The PDK used here is IHP SG13G2 with a modified .lib file: the timing, capacitance and power values were changed, while the .lef, .gds and wire RC files are unchanged. All results below are for the modified .lib, and differ from what the original PDK gives.

`src/rtl/uart_pkg.sv`:
```
// Shared UART definitions: transmitter FSM states and serial line levels,
// common to the transmitter and the future receiver.
package uart_pkg;

  typedef enum logic [2:0] {
    IDLE,
    START,
    DATA,
    PARITY,
    STOP
  } tx_state_t;

  localparam logic UART_IDLE_LVL  = 1'b1;
  localparam logic UART_START_LVL = 1'b0;

endpackage

```
`src/rtl/uart_baud_tick.sv`:
```
// Bit-period timer: counts CLKS_PER_BIT clocks and pulses tick on the last
// clock of each bit period. restart holds the count at zero.
module uart_baud_tick #(
  parameter int CLKS_PER_BIT = 868
) (
  input  logic clk,
  input  logic rst,
  input  logic restart,
  output logic tick
);

  localparam int CNT_W = (CLKS_PER_BIT > 1) ? $clog2(CLKS_PER_BIT) : 1;
  localparam logic [CNT_W-1:0] LAST = CNT_W'(CLKS_PER_BIT - 1);

  logic [CNT_W-1:0] cnt;

  // NOTE: rst is synchronous, so it lives inside the clocked block and is
  // only honoured on a rising edge; all state uses non-blocking updates.
  always_ff @(posedge clk) begin
    if (rst || restart) begin
      cnt <= '0;
    end else if (cnt == LAST) begin
      cnt <= '0;
    end else begin
      cnt <= cnt + CNT_W'(1);
    end
  end

  assign tick = (cnt == LAST);

endmodule

```
`src/rtl/uart_tx_frame.sv`:
```
// UART frame transmitter: start, DATA_W data bits LSB-first, optional parity,
// STOP_BITS stop bits. Define UART_TX_PARITY_EN to compile in the parity bit.
module uart_tx_frame
  import uart_pkg::*;
#(
  parameter int DATA_W       = 8,
  parameter int CLKS_PER_BIT = 868,
  parameter int STOP_BITS    = 1,
  parameter int PARITY_ODD   = 0
) (
  input  logic              clk,
  input  logic              rst,
  input  logic [DATA_W-1:0] tx_data,
  input  logic              tx_valid,
  output logic              tx_ready,
  output logic              tx,
  output logic              tx_busy
);

  if (DATA_W < 5 || DATA_W > 9) begin : g_bad_data_w
    $error("uart_tx_frame: DATA_W must be 5..9");
  end
  if (CLKS_PER_BIT < 2) begin : g_bad_clks
    $error("uart_tx_frame: CLKS_PER_BIT must be at least 2");
  end
  if (STOP_BITS != 1 && STOP_BITS != 2) begin : g_bad_stop
    $error("uart_tx_frame: STOP_BITS must be 1 or 2");
  end
  if (PARITY_ODD != 0 && PARITY_ODD != 1) begin : g_bad_parity
    $error("uart_tx_frame: PARITY_ODD must be 0 or 1");
  end

  localparam int BIT_W = $clog2(DATA_W + 1);
  localparam logic [BIT_W-1:0] LAST_BIT = BIT_W'(DATA_W - 1);

  tx_state_t         state;
  logic [DATA_W-1:0] shreg;
  logic [BIT_W-1:0]  bit_cnt;
  logic              ready_idle;
  logic              last_stop;
  logic              tick;
  logic              handshake;
`ifdef UART_TX_PARITY_EN
  logic              parity_bit;
`endif

  uart_baud_tick #(
    .CLKS_PER_BIT(CLKS_PER_BIT)
  ) u_baud (
    .clk    (clk),
    .rst    (rst),
    .restart(state == IDLE),
    .tick   (tick)
  );

  // Ready in IDLE (once out of reset) and on the very last clock of the frame,
  // which is what lets a new word start with no idle gap.
  assign tx_ready  = ready_idle || (last_stop && tick);
  assign handshake = tx_valid && tx_ready;

  always_ff @(posedge clk) begin
    if (rst) begin
      state      <= IDLE;
      shreg      <= '0;
      bit_cnt    <= '0;
      ready_idle <= 1'b0;
      last_stop  <= 1'b0;
      tx         <= UART_IDLE_LVL;
      tx_busy    <= 1'b0;
`ifdef UART_TX_PARITY_EN
      parity_bit <= 1'b0;
`endif
    end else if (handshake) begin
      shreg      <= tx_data;
      bit_cnt    <= '0;
      ready_idle <= 1'b0;
      last_stop  <= 1'b0;
      tx         <= UART_START_LVL;
      tx_busy    <= 1'b1;
      state      <= START;
`ifdef UART_TX_PARITY_EN
      parity_bit <= (^tx_data) ^ (PARITY_ODD != 0);
`endif
    end else begin
      case (state)
        IDLE: ready_idle <= 1'b1;
        START: begin
          if (tick) begin
            state <= DATA;
            tx    <= shreg[0];
          end
        end
        DATA: begin
          if (tick) begin
            if (bit_cnt == LAST_BIT) begin
              bit_cnt <= '0;
`ifdef UART_TX_PARITY_EN
              state   <= PARITY;
              tx      <= parity_bit;
`else
              state     <= STOP;
              tx        <= UART_IDLE_LVL;
              last_stop <= (STOP_BITS == 1);
`endif
            end else begin
              bit_cnt <= bit_cnt + BIT_W'(1);
              shreg   <= shreg >> 1;
              tx      <= shreg[1];
            end
          end
        end
`ifdef UART_TX_PARITY_EN
        PARITY: begin
          if (tick) begin
            state     <= STOP;
            tx        <= UART_IDLE_LVL;
            last_stop <= (STOP_BITS == 1);
          end
        end
`endif
        STOP: begin
          if (tick) begin
            if (last_stop) begin
              state      <= IDLE;
              tx_busy    <= 1'b0;
              ready_idle <= 1'b1;
              last_stop  <= 1'b0;
            end else begin
              last_stop  <= 1'b1;
            end
          end
        end
        default: state <= IDLE;
      endcase
    end
  end

endmodule
```
`config.mk`:
```
export PLATFORM = ihp-sg13g2
export DESIGN_NAME = uart_tx_frame
export DESIGN_NICKNAME = d
export VERILOG_FILES = /design/src/rtl/uart_pkg.sv /design/src/rtl/uart_baud_tick.sv /design/src/rtl/uart_tx_frame.sv
export SDC_FILE = /design/constraint.sdc
export NUM_CORES = 1
export LEC_CHECK = 0
export BUFFER_PORTS_ARGS = -buffer_cell sg13g2_buf_1
export CELL_PAD_IN_SITES_DETAIL_PLACEMENT = 1
export CELL_PAD_IN_SITES_GLOBAL_PLACEMENT = 1
export CORE_MARGIN = 20
export CORE_UTILIZATION = 47
export DETAILED_ROUTE_END_ITERATION = 10
export LIB_FILES = /design/modified/sg13g2_stdcell_typ_1p20V_25C.lib
export PLACE_DENSITY = 0.8
export SYNTH_ARGS = -nofsm -noshare
export SYNTH_HDL_FRONTEND = slang
export SYNTH_SLANG_ARGS = --single-unit
```
`constraint.sdc`:
```
create_clock -name clk -period 1.19 [get_ports clk]
set_input_delay 0.357 -clock clk [delete_from_list [all_inputs] [get_ports clk]]
set_output_delay 0.357 -clock clk [all_outputs]
set_load 0.02 [all_outputs]
```
`ihp-sg13g2_excerpts/config.mk`:
```
# From ihp-sg13g2/config.mk (excerpt)
# The design's config.mk overrides what is set with ?=.
export DONT_USE_CELLS += \
sg13g2_lgcp_1 \
sg13g2_sighold \
sg13g2_slgcp_1 \
sg13g2_dfrbp_2
export CORE_MARGIN ?= 17.5
export PLACE_DENSITY ?= 0.65
export MIN_ROUTING_LAYER    ?= Metal2
export MAX_ROUTING_LAYER    ?= Metal5
```
`ihp-sg13g2_excerpts/tech.lef`:
```
# From ihp-sg13g2/lef/sg13g2_tech.lef (excerpt)
LAYER Metal2
  TYPE ROUTING ;
  DIRECTION VERTICAL ;
  PITCH 0.48 ;
  WIDTH 0.20 ;
END Metal2
LAYER Metal3
  TYPE ROUTING ;
  DIRECTION HORIZONTAL ;
  PITCH 0.42 ;
  WIDTH 0.20 ;
END Metal3
LAYER Metal4
  TYPE ROUTING ;
  DIRECTION VERTICAL ;
  PITCH 0.48 ;
  WIDTH 0.20 ;
END Metal4
LAYER Metal5
  TYPE ROUTING ;
  DIRECTION HORIZONTAL ;
  PITCH 0.42 ;
  WIDTH 0.20 ;
END Metal5
# From ihp-sg13g2/lef/sg13g2_stdcell.lef (excerpt)
SITE CoreSite
  CLASS CORE ;
  SIZE 0.48 BY 3.78 ;
END CoreSite
```
`ihp-sg13g2_excerpts/setRC.tcl`:
```
# From ihp-sg13g2/setRC.tcl (excerpt)
# kohm/um and pF/um, for estimates until the routed wires are extracted.
set_layer_rc -layer Metal2 -resistance 2.53519E-03 -capacitance 1.69121E-04
set_layer_rc -layer Metal3 -resistance 1.54329E-03 -capacitance 1.82832E-04
set_layer_rc -layer Metal4 -resistance 6.31424E-04 -capacitance 1.66454E-04
set_layer_rc -layer Metal5 -resistance 6.84051E-04 -capacitance 8.57431E-05
set_wire_rc -signal -resistance 2.07259E-03 -capacitance 1.73072E-04
set_wire_rc -clock -resistance 2.48603E-03 -capacitance 1.44812E-04
```
`ihp-sg13g2_excerpts/modified/cells.lib`:
```
/* modified .lib (not the original values) */
/* Excerpt of the modified library that the flow read. Cells: for some kinds of gate, the type with
   the most instances after synthesis of run 1. Some cells of the worst setup path after synthesis
   of run 1 are included. Some of that path's arcs have their delay table, with only the index
   points near the path's slews and loads. The other tables are samples, cut to their first index
   points. Everything else is left out. */
/* /design/modified/sg13g2_stdcell_typ_1p20V_25C.lib (modified) */
library (sg13g2_stdcell_typ_1p20V_25C) {
  delay_model : table_lookup;
  capacitive_load_unit (1,pf);
  leakage_power_unit : "1pW";
  time_unit : "1ns";
  voltage_unit : "1V";
  input_threshold_pct_fall : 50;
  input_threshold_pct_rise : 50;
  nom_voltage : 1.2;
  output_threshold_pct_fall : 50;
  output_threshold_pct_rise : 50;
  slew_lower_threshold_pct_fall : 20;
  slew_lower_threshold_pct_rise : 20;
  slew_upper_threshold_pct_fall : 80;
  slew_upper_threshold_pct_rise : 80;
  power_lut_template (POWER_7x7ds1) {
    variable_1 : input_transition_time;
    variable_2 : total_output_net_capacitance;
  }
  lu_table_template (TIMING_DELAY_7x7ds1) {
    variable_1 : input_net_transition;
    variable_2 : total_output_net_capacitance;
  }
  power_lut_template (passive_POWER_7x1ds1) {
    variable_1 : input_transition_time;
  }
  cell (sg13g2_a21oi_1) {
    area : 9.072;
    cell_leakage_power : 167.136;
    pin (Y) {
      direction : "output";
      function : "!((A1*A2)+B1)";
      max_capacitance : 0.3;
      timing () {
        related_pin : "A1";
        timing_sense : negative_unate;
        timing_type : combinational;
        cell_rise (TIMING_DELAY_7x7ds1) {
          index_1 ("0.0186, 0.0966, 0.174");
          index_2 ("0.001, 0.0234, 0.039");
          values ( \
            "0.0347135, 0.13224, 0.198865", \
            "0.0537594, 0.15626, 0.223198", \
            "0.0641851, 0.176454, 0.244244" \
          );
        }
      }
    }
    pin (A1) {
      direction : "input";
      capacitance : 0.00364684;
    }
    pin (A2) {
      direction : "input";
      capacitance : 0.00368988;
    }
    pin (B1) {
      direction : "input";
      capacitance : 0.00348273;
    }
  }
  cell (sg13g2_and2_1) {
    area : 9.072;
    cell_leakage_power : 191.278;
    pin (X) {
      direction : "output";
      function : "(A*B)";
      max_capacitance : 0.3;
    }
    pin (A) {
      direction : "input";
      capacitance : 0.00221203;
    }
    pin (B) {
      direction : "input";
      capacitance : 0.00220642;
    }
  }
  cell (sg13g2_and4_1) {
    area : 14.5152;
    pin (X) {
      direction : "output";
      function : "(A*B*C*D)";
      max_capacitance : 0.3;
      timing () {
        related_pin : "D";
        timing_sense : positive_unate;
        timing_type : combinational;
        cell_rise (TIMING_DELAY_7x7ds1) {
          index_1 ("0.0186, 0.0966, 0.174");
          index_2 ("0.001, 0.0234");
          values ( \
            "0.081008, 0.129059", \
            "0.097219, 0.145492", \
            "0.109125, 0.158005" \
          );
        }
      }
    }
    pin (A) {
      direction : "input";
      capacitance : 0.0020617;
    }
    pin (B) {
      direction : "input";
      capacitance : 0.00217134;
    }
    pin (C) {
      direction : "input";
      capacitance : 0.00216734;
    }
    pin (D) {
      direction : "input";
      capacitance : 0.00217426;
    }
  }
  cell (sg13g2_buf_1) {
    area : 7.2576;
    cell_leakage_power : 162.166;
    pin (X) {
      direction : "output";
      function : "A";
      max_capacitance : 0.3;
      timing () {
        related_pin : "A";
        timing_sense : positive_unate;
        timing_type : combinational;
        cell_rise (TIMING_DELAY_7x7ds1) {
          index_1 ("0.0186, 0.0966");
          index_2 ("0.0234, 0.039, 0.0648");
          values ( \
            "0.08418, 0.11599, 0.168498", \
            "0.108936, 0.140799, 0.193224" \
          );
        }
      }
    }
    pin (A) {
      direction : "input";
      capacitance : 0.00264817;
    }
  }
  cell (sg13g2_dfrbpq_1) {
    area : 48.9888;
    cell_leakage_power : 827.036;
    pin (Q) {
      direction : "output";
      function : "IQ";
      max_capacitance : 0.3;
      timing () {
        related_pin : "CLK";
        timing_sense : non_unate;
        timing_type : rising_edge;
        cell_rise (TIMING_DELAY_7x7ds1) {
          index_1 ("0.0186, 0.0966");
          index_2 ("0.001, 0.0234");
          values ( \
            "0.0953503, 0.135149", \
            "0.118269, 0.158418" \
          );
        }
      }
    }
    pin (CLK) {
      direction : "input";
      capacitance : 0.00235423;
      internal_power () {
        rise_power (passive_POWER_7x1ds1) {
          index_1 ("0.0186, 0.0966, 0.174");
          values ( \
            "0.00905838, 0.00874161, 0.00876326" \
          );
        }
      }
    }
    pin (D) {
      direction : "input";
      capacitance : 0.00120668;
    }
    pin (RESET_B) {
      direction : "input";
      capacitance : 0.00432366;
    }
    ff (IQ,IQN) {
      clear : "RESET_B'";
      clocked_on : "CLK";
      next_state : "D";
    }
  }
  cell (sg13g2_inv_1) {
    area : 5.4432;
    cell_leakage_power : 95.7649;
    pin (Y) {
      direction : "output";
      function : "!(A)";
      max_capacitance : 0.3;
      timing () {
        related_pin : "A";
        timing_sense : negative_unate;
        timing_type : combinational;
        cell_rise (TIMING_DELAY_7x7ds1) {
          index_1 ("0.0186, 0.0966, 0.174");
          index_2 ("0.001, 0.0234");
          values ( \
            "0.0135727, 0.056032", \
            "0.02629, 0.0840701", \
            "0.0326431, 0.10628" \
          );
        }
      }
    }
    pin (A) {
      direction : "input";
      capacitance : 0.00341227;
    }
  }
  cell (sg13g2_mux2_1) {
    area : 18.144;
    cell_leakage_power : 315.314;
    pin (X) {
      direction : "output";
      function : "(!S*A0)+(S*A1)";
      max_capacitance : 0.3;
      timing () {
        related_pin : "A0";
        timing_sense : positive_unate;
        timing_type : combinational;
        cell_rise (TIMING_DELAY_7x7ds1) {
          index_1 ("0.0186, 0.0966");
          index_2 ("0.001, 0.0234");
          values ( \
            "0.0653205, 0.123709", \
            "0.0946831, 0.153347" \
          );
        }
      }
    }
    pin (A0) {
      direction : "input";
      capacitance : 0.00286397;
    }
    pin (A1) {
      direction : "input";
      capacitance : 0.00297115;
    }
    pin (S) {
      direction : "input";
      capacitance : 0.00520182;
    }
  }
  cell (sg13g2_nand2_1) {
    area : 7.2576;
    cell_leakage_power : 136.493;
    pin (Y) {
      direction : "output";
      function : "!(A*B)";
      max_capacitance : 0.3;
    }
    pin (A) {
      direction : "input";
      capacitance : 0.00317452;
    }
    pin (B) {
      direction : "input";
      capacitance : 0.00327593;
    }
  }
  cell (sg13g2_nand3_1) {
    area : 9.072;
    pin (Y) {
      direction : "output";
      function : "!(A*B*C)";
      max_capacitance : 0.3;
      timing () {
        related_pin : "B";
        timing_sense : negative_unate;
        timing_type : combinational;
        cell_fall (TIMING_DELAY_7x7ds1) {
          index_1 ("0.0186, 0.0966");
          index_2 ("0.001, 0.0234, 0.039");
          values ( \
            "0.032522, 0.115072, 0.171803", \
            "0.0483735, 0.13607, 0.193086" \
          );
        }
      }
    }
    pin (A) {
      direction : "input";
      capacitance : 0.00316775;
    }
    pin (B) {
      direction : "input";
      capacitance : 0.00331044;
    }
    pin (C) {
      direction : "input";
      capacitance : 0.00327709;
    }
  }
  cell (sg13g2_nor2_1) {
    area : 7.2576;
    cell_leakage_power : 156.725;
    pin (Y) {
      direction : "output";
      function : "!(A+B)";
      max_capacitance : 0.3;
      internal_power () {
        related_pin : "B";
        rise_power (POWER_7x7ds1) {
          index_1 ("0.0186, 0.0966");
          index_2 ("0.001, 0.0234");
          values ( \
            "0.00193233, 0.00229375", \
            "0.00186016, 0.00207464" \
          );
        }
      }
    }
    pin (A) {
      direction : "input";
      capacitance : 0.00273661;
    }
    pin (B) {
      direction : "input";
      capacitance : 0.00262715;
    }
  }
  cell (sg13g2_nor2b_2) {
    area : 12.7008;
    pin (Y) {
      direction : "output";
      function : "!(A+!B_N)";
      max_capacitance : 0.6;
      timing () {
        related_pin : "B_N";
        timing_sense : positive_unate;
        timing_type : combinational;
        cell_rise (TIMING_DELAY_7x7ds1) {
          index_1 ("0.0186, 0.0966");
          index_2 ("0.001, 0.0468, 0.078");
          values ( \
            "0.0777717, 0.211842, 0.300742", \
            "0.115418, 0.249606, 0.338788" \
          );
        }
      }
    }
    pin (A) {
      direction : "input";
      capacitance : 0.00510449;
    }
    pin (B_N) {
      direction : "input";
      capacitance : 0.00241242;
    }
  }
  cell (sg13g2_o21ai_1) {
    area : 9.072;
    cell_leakage_power : 160.833;
    pin (Y) {
      direction : "output";
      function : "!((A1+A2)*B1)";
      max_capacitance : 0.3;
      timing () {
        related_pin : "A1";
        timing_sense : negative_unate;
        timing_type : combinational;
        cell_rise (TIMING_DELAY_7x7ds1) {
          index_1 ("0.0186, 0.0966");
          index_2 ("0.001, 0.0234, 0.039");
          values ( \
            "0.0588205, 0.196792, 0.291266", \
            "0.0839065, 0.225308, 0.320031" \
          );
        }
      }
      internal_power () {
        related_pin : "B1";
        rise_power (POWER_7x7ds1) {
          index_1 ("0.0186, 0.0966");
          index_2 ("0.001, 0.0234");
          values ( \
            "0.00179519, 0.00233957", \
            "0.00163261, 0.00208938" \
          );
        }
      }
    }
    pin (A1) {
      direction : "input";
      capacitance : 0.00418072;
    }
    pin (A2) {
      direction : "input";
      capacitance : 0.00414234;
    }
    pin (B1) {
      direction : "input";
      capacitance : 0.00397994;
    }
  }
  cell (sg13g2_or4_2) {
    area : 16.3296;
    cell_leakage_power : 239.82;
    pin (X) {
      direction : "output";
      function : "(A+B+C+D)";
      max_capacitance : 0.6;
      timing () {
        related_pin : "A";
        timing_sense : positive_unate;
        timing_type : combinational;
        cell_rise (TIMING_DELAY_7x7ds1) {
          index_1 ("0.0186, 0.0966");
          index_2 ("0.001, 0.0468, 0.078");
          values ( \
            "0.0551776, 0.108869, 0.140362", \
            "0.0874003, 0.141269, 0.172736" \
          );
        }
      }
    }
    pin (A) {
      direction : "input";
      capacitance : 0.00223409;
    }
    pin (B) {
      direction : "input";
      capacitance : 0.00217076;
    }
    pin (C) {
      direction : "input";
      capacitance : 0.00214324;
    }
    pin (D) {
      direction : "input";
      capacitance : 0.00206891;
    }
  }
  cell (sg13g2_tiehi) {
    area : 7.2576;
    cell_leakage_power : 81.8732;
    pin (L_HI) {
      direction : "output";
      function : "1";
    }
  }
  cell (sg13g2_xnor2_1) {
    area : 14.5152;
    cell_leakage_power : 272.674;
    pin (Y) {
      direction : "output";
      function : "!(A^B)";
      max_capacitance : 0.3;
      timing () {
        related_pin : "A";
        timing_sense : non_unate;
        timing_type : combinational;
        cell_rise (TIMING_DELAY_7x7ds1) {
          index_1 ("0.0186, 0.0966");
          index_2 ("0.001, 0.0234, 0.039");
          values ( \
            "0.0315497, 0.108121, 0.160281", \
            "0.0475239, 0.126778, 0.17915" \
          );
        }
      }
    }
    pin (A) {
      direction : "input";
      capacitance : 0.0047223;
    }
    pin (B) {
      direction : "input";
      capacitance : 0.00427418;
    }
  }
}
```
# results with the modified .lib
# Word-level counts from Yosys, hierarchy flattened
# Index checks and enable logic that the tools add are counted.
dict set report totals {
  regBits 29
  output_inout_bits 3
  elab_cells 80
}
dict set report op_classes {
  add_sub_neg 2
  eq_ne 17
  mux 29
  n_bitwise 1
  reduce_logical 22
}
# op n
set op_table {}
lappend op_table {{8-bit 2-to-1 mux} 4}
lappend op_table {{1-bit 2-to-1 mux} 15}
lappend op_table {{3-bit 2-to-1 mux} 5}
lappend op_table {{3-bit inequality test (second input constant)} 5}
lappend op_table {{2-bit inequality test (second input constant)} 7}
lappend op_table {{3-bit case mux with 4 select lines} 1}
lappend op_table {{3-bit AND reduction} 4}
lappend op_table {{6-bit AND reduction} 2}
lappend op_table {{2-bit nonzero test} 6}
lappend op_table {{10-bit by 1-bit adder with 10-bit output (second input constant)} 1}
lappend op_table {{10-bit == test (second input constant)} 1}
lappend op_table {{1-bit case mux with 2 select lines} 3}
lappend op_table {{4-bit by 1-bit adder with 4-bit output (second input constant)} 1}
lappend op_table {{4-bit by 3-bit == test with 1-bit output (second input constant)} 1}
lappend op_table {{4-bit 2-to-1 mux} 1}
lappend op_table {{4-bit AND reduction} 1}
lappend op_table {{2-bit OR reduction} 2}
lappend op_table {{3-bit by 1-bit == test with 1-bit output (second input constant)} 1}
lappend op_table {{3-bit by 2-bit == test with 1-bit output (second input constant)} 1}
lappend op_table {{3-bit == test (second input constant)} 1}
lappend op_table {{3-bit zero test} 1}
lappend op_table {{3-bit nonzero test} 1}
lappend op_table {{1-bit logical AND} 2}
lappend op_table {{1-bit logical OR} 2}
lappend op_table {{2 further kinds} 2}

# Depth between registers and ports, before layout
# Gate-level depths: netlist of run 1.
dict set report depth {
  depth_word 6
  mapped_depth 7
  depth_no_buf 5
}

# Hierarchy
# A second synthesis of run 1 with hierarchy kept.
dict set report unflattened {
  cells_unflattened 166
  area_unflattened_um2 2828.6
}
# module n_inst cells_per_inst area_each_um2
set by_module_without_submodules {}
lappend by_module_without_submodules {uart_tx_frame 1 111 1863.4}
lappend by_module_without_submodules {uart_baud_tick 1 55 965.3}

# Worst setup path after synthesis of run 1
# Ideal clock, no wire load.
dict set report synth_path {
  kind {reg2out}
  start {reg u_baud.cnt[5]}
  end {out tx_ready}
  arrival_ps 508
  setup_slack_ps 325
  path_stages_with_launch 6
  path_cell_list {dfrbpq_1 -> nor2b_2 -> and4_1 -> buf_1 -> nand3_1 -> nand2b_1}
}
dict set report synth_via {
  elab_chain_len 3
}
# item line_no
set synth_rtl {}
lappend synth_rtl {{start, declared} uart_baud_tick.sv:15} ;# logic [CNT_W-1:0] cnt;
lappend synth_rtl {{start signal, assigned} uart_baud_tick.sv:25} ;# cnt <= cnt + CNT_W'(1);
lappend synth_rtl {{10-bit == test} uart_baud_tick.sv:29} ;# assign tick = (cnt == LAST);
lappend synth_rtl {{1-bit logical AND} uart_tx_frame.sv:58} ;# assign tx_ready = ready_idle || (last_stop && tick);
lappend synth_rtl {{1-bit logical OR} uart_tx_frame.sv:58}
lappend synth_rtl {{end, declared} uart_tx_frame.sv:15} ;# output logic tx_ready,
# No other way between the ends.

# Worst setup path after layout of run 1
# Ends and elaborated chain as after synthesis.

# Use of the excerpt's cells after synthesis of run 1
# cell_type n area_um2
set synth_cells_by_type {}
lappend synth_cells_by_type {dfrbpq_1 29 1420.7}
lappend synth_cells_by_type {nor2_1 25 181.4}
lappend synth_cells_by_type {o21ai_1 14 127.0}
lappend synth_cells_by_type {and2_1 10 90.7}
lappend synth_cells_by_type {nand2_1 9 65.3}
lappend synth_cells_by_type {a21oi_1 8 72.6}
lappend synth_cells_by_type {xnor2_1 7 101.6}
lappend synth_cells_by_type {buf_1 7 50.8}
lappend synth_cells_by_type {inv_1 6 32.7}
lappend synth_cells_by_type {nand3_1 5 45.4}
lappend synth_cells_by_type {and4_1 3 43.5}
lappend synth_cells_by_type {mux2_1 1 18.1}
lappend synth_cells_by_type {or4_2 1 16.3}
lappend synth_cells_by_type {nor2b_2 1 12.7}
lappend synth_cells_by_type {tiehi 1 7.3}
lappend synth_cells_by_type {{types not in the excerpt (13)} 42 495.2}
lappend synth_cells_by_type {total 169 2781.4}

# Worst setup path after synthesis of run 1, arc by arc
# Ideal clock, no wire load.
dict set report synth_launch {
  kind {reg2out}
  launch_clk_at_ns 0.0000
}
# cell_type pins edges input_transition_ns load_cap_pF arc_delay_ns
set synth_path_arcs {}
lappend synth_path_arcs {dfrbpq_1 {CLK to Q} {rise to rise} 0.0000 0.0096 0.1051}
lappend synth_path_arcs {nor2b_2 {B_N to Y} {rise to rise} 0.0305 0.0056 0.0971}
lappend synth_path_arcs {and4_1 {D to X} {rise to rise} 0.0435 0.0027 0.0898}
lappend synth_path_arcs {buf_1 {A to X} {rise to rise} 0.0220 0.0256 0.0897}
lappend synth_path_arcs {nand3_1 {B to Y} {rise to fall} 0.0820 0.0064 0.0663}
lappend synth_path_arcs {nand2b_1 {B to Y} {fall to rise} 0.0537 0.0200 0.0604}
dict set report synth_capture {
  arrival_ns 0.5084
  t_required_ns 0.8330
  setup_slack_ns 0.3246
}

# results with the modified .lib
==> results of run 1 <==
report_power, final:
group          total, mW  internal, mW  switching [mW]
clock              0.641         0.411           0.230
sequential          1.13          1.11          0.0147
combinational      0.103        0.0399          0.0626
total               1.87          1.56           0.307
Yosys cell counts, drive strengths merged:
cell / n
and2: 10
xor2: 5
xnor2: 7
nor2b: 3
nand2: 9
a21o: 2
and4: 3
inv: 6
nor4: 1
a22oi: 3
nand3: 5
tiehi: 1
or3: 1
a21oi: 8
dfrbpq: 29
mux2: 1
a221oi: 6
o21ai: 14
nor2: 26
nand4: 7
or4: 1
nand2b: 8
nand3b: 1
buf: 7
nor3: 3
and3: 2
registers in the layout (all words and copies together) (netlist names):
register and flops:
last_stop 1, u_baud.cnt 10, ready_idle 1, shreg 8
bit_cnt 4, tx 1, state 3, tx_busy 1
layout make-up:
cell class / instances / share of cell area (%)
flip-flops and latches: 29 / 43.87
inverters: 6 / 1.008
tie cells: 29 / 6.499
clock buffers: 12 / 4.706
multi-input cells: 126 / 39.22
repair buffers: 21 / 4.706
worst min-delay path by stage:
stage,start,end,cells past startpoint
global route,bit_cnt[3],bit_cnt[3],2
global placement,shreg[7],shreg[7],2
finish,bit_cnt[3],bit_cnt[3],2
detailed placement,bit_cnt[3],bit_cnt[3],2
floorplan,shreg[7],shreg[7],2
CTS,bit_cnt[3],bit_cnt[3],2
layout by cell type (no fill, tap or decap), drive strengths merged, types with 5 or more instances in the layout:
master and n:
a21oi 8, a221oi 6, and2 10, buf 33, dfrbpq 29, inv 6
nand2 9, nand2b 8, nand3 5, nand4 7, nor2 26, o21ai 14
tiehi 29, xnor2 7, xor2 5
critical path, delay by kind of cell, from the launching register on:
kind	cells	cell delay (ns)
flip-flops	1	0.12
AND/OR/NAND/NOR	4	0.38
buffers and inverters	1	0.09
kinds of logic (layout without fill, tap and decap cells):
logic type / Yosys count / after routing / synth area share, %
other cells: 1 / 29 / 0.2609
mux: 1 / 1 / 0.6523
xor+xnor: 12 / 12 / 6.262
compound gates: 33 / 33 / 12.39
buf+inv: 13 / 39 / 3.001
simple gates: 80 / 80 / 26.35
flops: 29 / 29 / 51.08
per-layer routing:
metal   part of all wire [%]  GRT usage [%]
Metal5                     0              0
Metal4                   2.7         0.2410
Metal3                    40          8.383
Metal2                    57          14.39
metrics by stage:
step	area, sq um	total power [mW]
after floorplan	2985	1.198
after global placement	3086	1.228
after detailed placement	3086	1.233
after CTS	3239	1.885
after global routing	3239	1.934
final	3239	1.870
==> results.cfg, run 1 <==
[timing]
worst_slew_pin_slew_ns = 0.1633
setup_tns_ns = 0
finalHoldViolations = 0
slew_viol_final = 0
clock.fmax_mhz = 914.9
fin_crit_sh_pct = 91.85
rsz0062_at_grt = no
hold_ws_ns = 0.1857
relSlewSlack_pct = 93.49
skew_ns = 0.005495
period_minus_slack_ns = 1.093
setup_slack_ns = 0.09702
finalSetupViolations = 0
drv_fanout = 0

[global_route]
grtUsageTotal_pct = 5.553
grt_max_degree = 9
grt_pass1_vias = 1431
antenna_found_initial = 0
grt_overflow = 0
grt_pass1_wl_um = 8596

[outcome]
status = finished clean

[route]
routed_wl_um = 5114
wl_metal3_um = 2071
drtAntennaViolNets = 0
wl_per_cell_um = 22.93
vias = 1312
wl_metal2_um = 2904
vias_per_cell = 5.883
dr.first_iter.drc_count = 63
drt_pass1_iterations = 4
dr_wl_metal4_um = 138
remaining_drc_errors = 0

[setup_path]
cp-start-kind = flip-flop
rr_worst_depth = 6
path_class = reg -> out
cp-endpoint = tx_ready
cp-end-kind = output pin
crit_start = u_baud.cnt[5]
critPathArrivalTime_ns = 0.74
critical_path.max_stage_delay_ns = 0.16
rrSetupSlack_ns = 0.25
worstPathRequired_ns = 0.83
path_max_fanout = 8
reg2reg_to = shreg[1]
r2r_start = u_baud.cnt[5]
slowest_stage = and4_1
crit_path_cell_trace = nor2b_2, and4_1, nand3_1, nand2b_1, buf_1

[floorplan]
io_pins = 14
initial_core_util_pct = 50.74
num_tap_cells = 0
core_sq_um = 5481
dieArea_sq_um = 13670
std_cell_rows = 19
die_h_um = 116.9
fp.dieW_um = 116.9

[finish]
seqCellArea_sq_um = 1421
n_fill_cell = 389
nets = 233
area_growth_pct = 16.44
diodes = 0
fin_cells = 223
multiInputGateArea_sq_um = 1270
drive_above_1_share_pct = 5.830
fin_util_pct = 59.09

[logic_synthesis]
synth_top_area_share_pct = 51.08
yosysSeqAreaShare_pct = 51.08
yosysWarnings = 1
yosysTopAreaCell = dfrbpq_1
netlist_area_sq_um = 2781
synth_seq_cells = 29
yosys-top-cells-area = dfrbpq_1 51%, nor2_1 6.5%, o21ai_1 4.6%
avgSynthCellArea_sq_um = 16.46
syn_inst = 169
synth_cell_types = 28

[placement]
gp_congestion = 0.4621
post-dp-hpwl_um = 3818
port_buffers = 13
dp_slack_ns = 0.2587
placed_cells = 211

[clock_network]
cts_buffers = 9
cts.path.max_buffers = 2
cts-root-buf = buf_4
ctsHoldBuffers = 0
cts_post_setup_buffers_inserted = 0
clk_latency_ns = 0.15
cts_sinks = 29
post_cts_resized = 0
ctsHtreeMaxLevel = 3
clk_pin_slew_worst_paths_ns = 0.03
cts_tree = done

[run]
max-cap-violations = 0

[pwr]
ir_drop_mv = 3.585
cellPowerDensity_nw_per_um2 = 577.4
p_leak_nw = 183.7

[worst_hold_path]
hp-class = reg -> reg
(Power assumes the default switching activity.)
==> run 2, diff against run 1 <==
==> constraint.sdc (replaced) <==
create_clock -name clk -period 1.17 [get_ports clk]
set_input_delay 0.351 -clock clk [delete_from_list [all_inputs] [get_ports clk]]
set_output_delay 0.351 -clock clk [all_outputs]
set_load 0.02 [all_outputs]
# results with the modified .lib
==> results.cfg, run 2 (synthesis results as in run 1) <==
[setup_path]
critPathArrivalTime_ns = 0.73
slowest_stage = and4_1
cp-end-kind = output pin
critical_path.max_stage_delay_ns = 0.15
worstPathRequired_ns = 0.82
crit_path_cell_trace = nor2b_2, and4_1, nand3_1, nand2b_1, buf_1
path_max_fanout = 8
cp_top_family = simple AND/OR/NAND/NOR gates
path_class = reg -> out
worst-path-buf-inv = 1
worst-path-stages = 5
rr_worst_depth = 6
cp-start-kind = flip-flop

[clock_network]
clk_latency_ns = 0.16
cts_post_setup_buffers_inserted = 0
post_cts_resized = 0
cts_sinks = 29
cts-root-buf = buf_4
cts.path.max_buffers = 2
ctsHtreeMaxLevel = 3
ctsHoldBuffers = 0
cts_tree = done
clk_pin_slew_worst_paths_ns = 0.03
cts_buffers = 9

[floorplan]
std_cell_rows = 19
fp.dieW_um = 116.9
dieArea_sq_um = 13670
initial_core_util_pct = 50.74
core_sq_um = 5481
num_tap_cells = 0
io_pins = 14
die_h_um = 116.9

[placement]
post-dp-hpwl_um = 3756
port_buffers = 13
dp_slack_ns = 0.2319
gp_congestion = 0.4617

[route]
wl_per_cell_um = 21.44
vias = 1247
drtAntennaViolNets = 0
routed_wl_um = 4782
remaining_drc_errors = 0
vias_per_cell = 5.592
dr.first_iter.drc_count = 46
drt_pass1_iterations = 4

[worst_hold_path]
whs_path_depth = 2
hp-class = reg -> reg

[global_route]
grtUsageTotal_pct = 5.308
grt_pass1_vias = 1356
grt_overflow = 0
antenna_found_initial = 0
grt_max_degree = 9
grt_pass1_wl_um = 8150

[timing]
finalHoldViolations = 0
rsz0062_at_grt = no
slew_viol_final = 0
relSlewSlack_pct = 93.12
period_minus_slack_ns = 1.084
setup_tns_ns = 0
clock.fmax_mhz = 922.9
finalSetupViolations = 0
fin_crit_sh_pct = 92.61
worst_slew_pin_slew_ns = 0.1726
skew_ns = 0.006818
hold_ws_ns = 0.1864
setup_slack_ns = 0.08646
drv_fanout = 0

[finish]
top_register = u_baud.cnt
largest_reg_flops = 10
final_cell_mix = 29 x dfrbpq_1, 29 x tiehi, 25 x nor2_1
drive_above_1_share_pct = 5.830
area_growth_pct = 16.44
nets = 233
diodes = 0
largest_registers = u_baud.cnt (10), shreg (8), bit_cnt (4)

[pwr]
power.share.sequential_pct = 60.6
p_int_mw = 1.589
ir_drop_mv = 3.783
cellPowerDensity_nw_per_um2 = 582.8
p_clk_share_pct = 34.0
total_power_mw = 1.888
swShare_pct = 15.80
pwr-share-comb_pct = 5.4
p_leak_nw = 182.5
power_switching_mw = 0.2983

[outcome]
status = finished clean

[run]
max-cap-violations = 0
-- run 2: cell counts in the layout (fill, tap and decap cells not counted) --
Identical to the previous run, type by type.
-- run 2: layer usage --
metal / wire [um] / part of all wire [%] / GRT usage, %
Metal2: 2696 / 56 / 13.80
Metal3: 2018 / 42 / 8.150
Metal4: 67 / 1.4 / 0
Metal5: 0 / 0 / 0
-- run 2: worst paths after layout --
check / from / to / slack, ns
max: u_baud.cnt[5] / tx_ready / 0.09
min: shreg[7] / shreg[7] / 0.19
max reg2reg: u_baud.cnt[5] / shreg[1] / 0.23
min reg2reg: shreg[7] / shreg[7] / 0.19
-- run 2: worst register-to-register path, stage by stage, from the launching register on --
cell and delay [ns]:
dfrbpq_1 0.12, nor2b_2 0.11, nand4_1 0.12, nor4_2 0.22
buf_1 0.15, a221oi_1 0.07, nor2_1 0.07
-- run 2: per-stage QoR --
stage / util, % / instances / instance area, sq um
after floorplan: - / 197 / 2985
after global placement: 56.31 / 211 / 3086
after global routing: 59.09 / 223 / 3239
after CTS: 59.09 / 223 / 3239
final: 59.09 / 223 / 3239
after detailed placement: 56.31 / 211 / 3086
-- run 2: final cells by class --
type | count | area [sq um]
Clock buffer | 12 | 152.4
Fill cell | 382 | 2243
Inverter | 6 | 32.66
Multi-Input combinational cell | 126 | 1270
Sequential cell | 29 | 1421
Tie cell | 29 | 210.5
Timing Repair Buffer | 21 | 152.4
-- run 2: power groups by stage --
stage          clock network (mW)  logic (mW)  registers [mW]
6_report                    0.642       0.101            1.14
5_1_grt                     0.695       0.116            1.15
4_1_cts                     0.658       0.101            1.14
3_5_place_dp                    0       0.100            1.15
3_3_place_gp                    0      0.0971            1.15
2_1_floorplan                   0      0.0677            1.15
==> run 3, diff against run 2 <==
--- a/config.mk
+++ b/config.mk
@@ -13,6 +13,7 @@
 export DETAILED_ROUTE_END_ITERATION = 10
 export LIB_FILES = /design/modified/sg13g2_stdcell_typ_1p20V_25C.lib
 export PLACE_DENSITY = 0.8
+export SKIP_CTS_REPAIR_TIMING = 1
 export SYNTH_ARGS = -nofsm -noshare
 export SYNTH_HDL_FRONTEND = slang
 export SYNTH_SLANG_ARGS = --single-unit
==> constraint.sdc (replaced) <==
create_clock -name clk -period 1.17 [get_ports clk]
set_input_delay 0.1755 -clock clk [delete_from_list [all_inputs] [get_ports clk]]
set_output_delay 0.1755 -clock clk [all_outputs]
set_load 0.02 [all_outputs]
# results with the modified .lib
==> results.cfg, run 3 (synthesis results as in run 1) <==
[outcome]
status = finished clean

[route]
routed_wl_um = 5164
dr.first_iter.drc_count = 68
drtAntennaViolNets = 0
wl_per_cell_um = 23.26
drt_pass1_iterations = 4
vias = 1313
vias_per_cell = 5.914
remaining_drc_errors = 0

[timing]
worst_slew_pin_slew_ns = 0.3162
period_minus_slack_ns = 0.9946
finalSetupViolations = 0
relSlewSlack_pct = 87.39
setup_slack_ns = 0.1754
clock.fmax_mhz = 1005
skew_ns = 0.004193
rsz0062_at_grt = no
hold_ws_ns = 0.1267
fin_crit_sh_pct = 85.01
drv_fanout = 0
finalHoldViolations = 0
setup_tns_ns = 0
slew_viol_final = 0

[setup_path]
slowest_stage = nand4_1
critPathArrivalTime_ns = 1.08
cp-start-kind = flip-flop
path_max_fanout = 8
crit_path_frequent_cell = nor2_1
critical_path.max_stage_delay_ns = 0.29
path_class = reg -> reg
worst-path-buf-inv = 0
worstPathRequired_ns = 1.25
cp_top_family = simple AND/OR/NAND/NOR gates
crit_path_cell_trace = nand2b_1, nor2_1, nand4_1, a221oi_1, nor2_1
cp-end-kind = flip-flop

[clock_network]
cts_tree = done
cts-root-buf = buf_4
cts.path.max_buffers = 2
cts_sinks = 29
cts_buffers = 9
clk_latency_ns = 0.15
clk_pin_slew_worst_paths_ns = 0.03
ctsHtreeMaxLevel = 3

[finish]
fin_area_sq_um = 3231
n_fill_cell = 386
largest_registers = u_baud.cnt (10), shreg (8), bit_cnt (4)
fin_util_pct = 58.95
top_register = u_baud.cnt
drive_above_1_share_pct = 5.856
area_growth_pct = 16.18
largest_reg_flops = 10
nets = 232
diodes = 0
final_cell_mix = 29 x dfrbpq_1, 29 x tiehi, 25 x nor2_1

[global_route]
grt_pass1_wl_um = 8661
grt_pass1_vias = 1403
grtUsageTotal_pct = 5.657
antenna_found_initial = 0
grt_max_degree = 9
grt_overflow = 0

[floorplan]
initial_core_util_pct = 50.74
die_h_um = 116.9
num_tap_cells = 0
core_sq_um = 5481
dieArea_sq_um = 13670
io_pins = 14
std_cell_rows = 19
fp.dieW_um = 116.9

[placement]
post-dp-hpwl_um = 3930
gp_congestion = 0.4662
dp_slack_ns = 0.2057
place_area_sq_um = 3079
port_buffers = 13

[pwr]
p_leak_nw = 186.9
ir_drop_mv = 5.195
cellPowerDensity_nw_per_um2 = 590.5

[worst_hold_path]
hp-class = in -> reg

[run]
max-cap-violations = 0
-- run 3: cell count changes in the layout (fill, tap and decap cells not counted), sizes merged --
cell,previous run,this run
buf,33,32
-- run 3: layout make-up --
type | instances | area, sq um | area share (%)
multi-input cells | 126 | 1270 | 39.30
repair buffers | 20 | 145.2 | 4.492
tie cells | 29 | 210.5 | 6.513
inverters | 6 | 32.66 | 1.011
flip-flops and latches | 29 | 1421 | 43.96
clock buffers | 12 | 152.4 | 4.716
-- run 3: power by group --
part           total [mW]  internal, mW  switching, mW
Combinational       0.104        0.0406         0.0631
Clock               0.659         0.419          0.240
Sequential           1.15          1.13         0.0152
-- run 3: path summary, 6_finish.rpt --
kind | slack [ns] | startpoint | cells past startpoint | endpoint
min reg2reg | 0.18 | bit_cnt[3] | 2 | bit_cnt[3]
max reg2reg | 0.18 | state[2] | 5 | shreg[6]
min | 0.13 | rst | 2 | state[0]
max | 0.18 | state[2] | 5 | shreg[6]
-- run 3: worst register-to-register path, stage by stage (launching register included) --
cell and delay [ns]:
dfrbpq_1 0.14, nand2b_1 0.10, nor2_1 0.14, nand4_1 0.29, a221oi_1 0.19, nor2_1 0.06
-- run 3: layer usage --
metal | vias to the layer above | routed length (um) | global-route usage [%]
Metal1 | 687 | - | -
Metal5 | - | 3 | 0
Metal2 | 602 | 2987 | 15.56
Metal3 | 22 | 2097 | 8.047
Metal4 | 2 | 76 | 0
-- run 3: stage by stage --
| step | std cells | power, mW |
|---|---|---|
| 3_3_place_gp | 210 | 1.249 |
| 3_5_place_dp | 210 | 1.256 |
| 4_1_cts | 222 | 1.921 |
| 6_report | 222 | 1.908 |
| 5_1_grt | 222 | 1.984 |
| 2_1_floorplan | 197 | 1.218 |
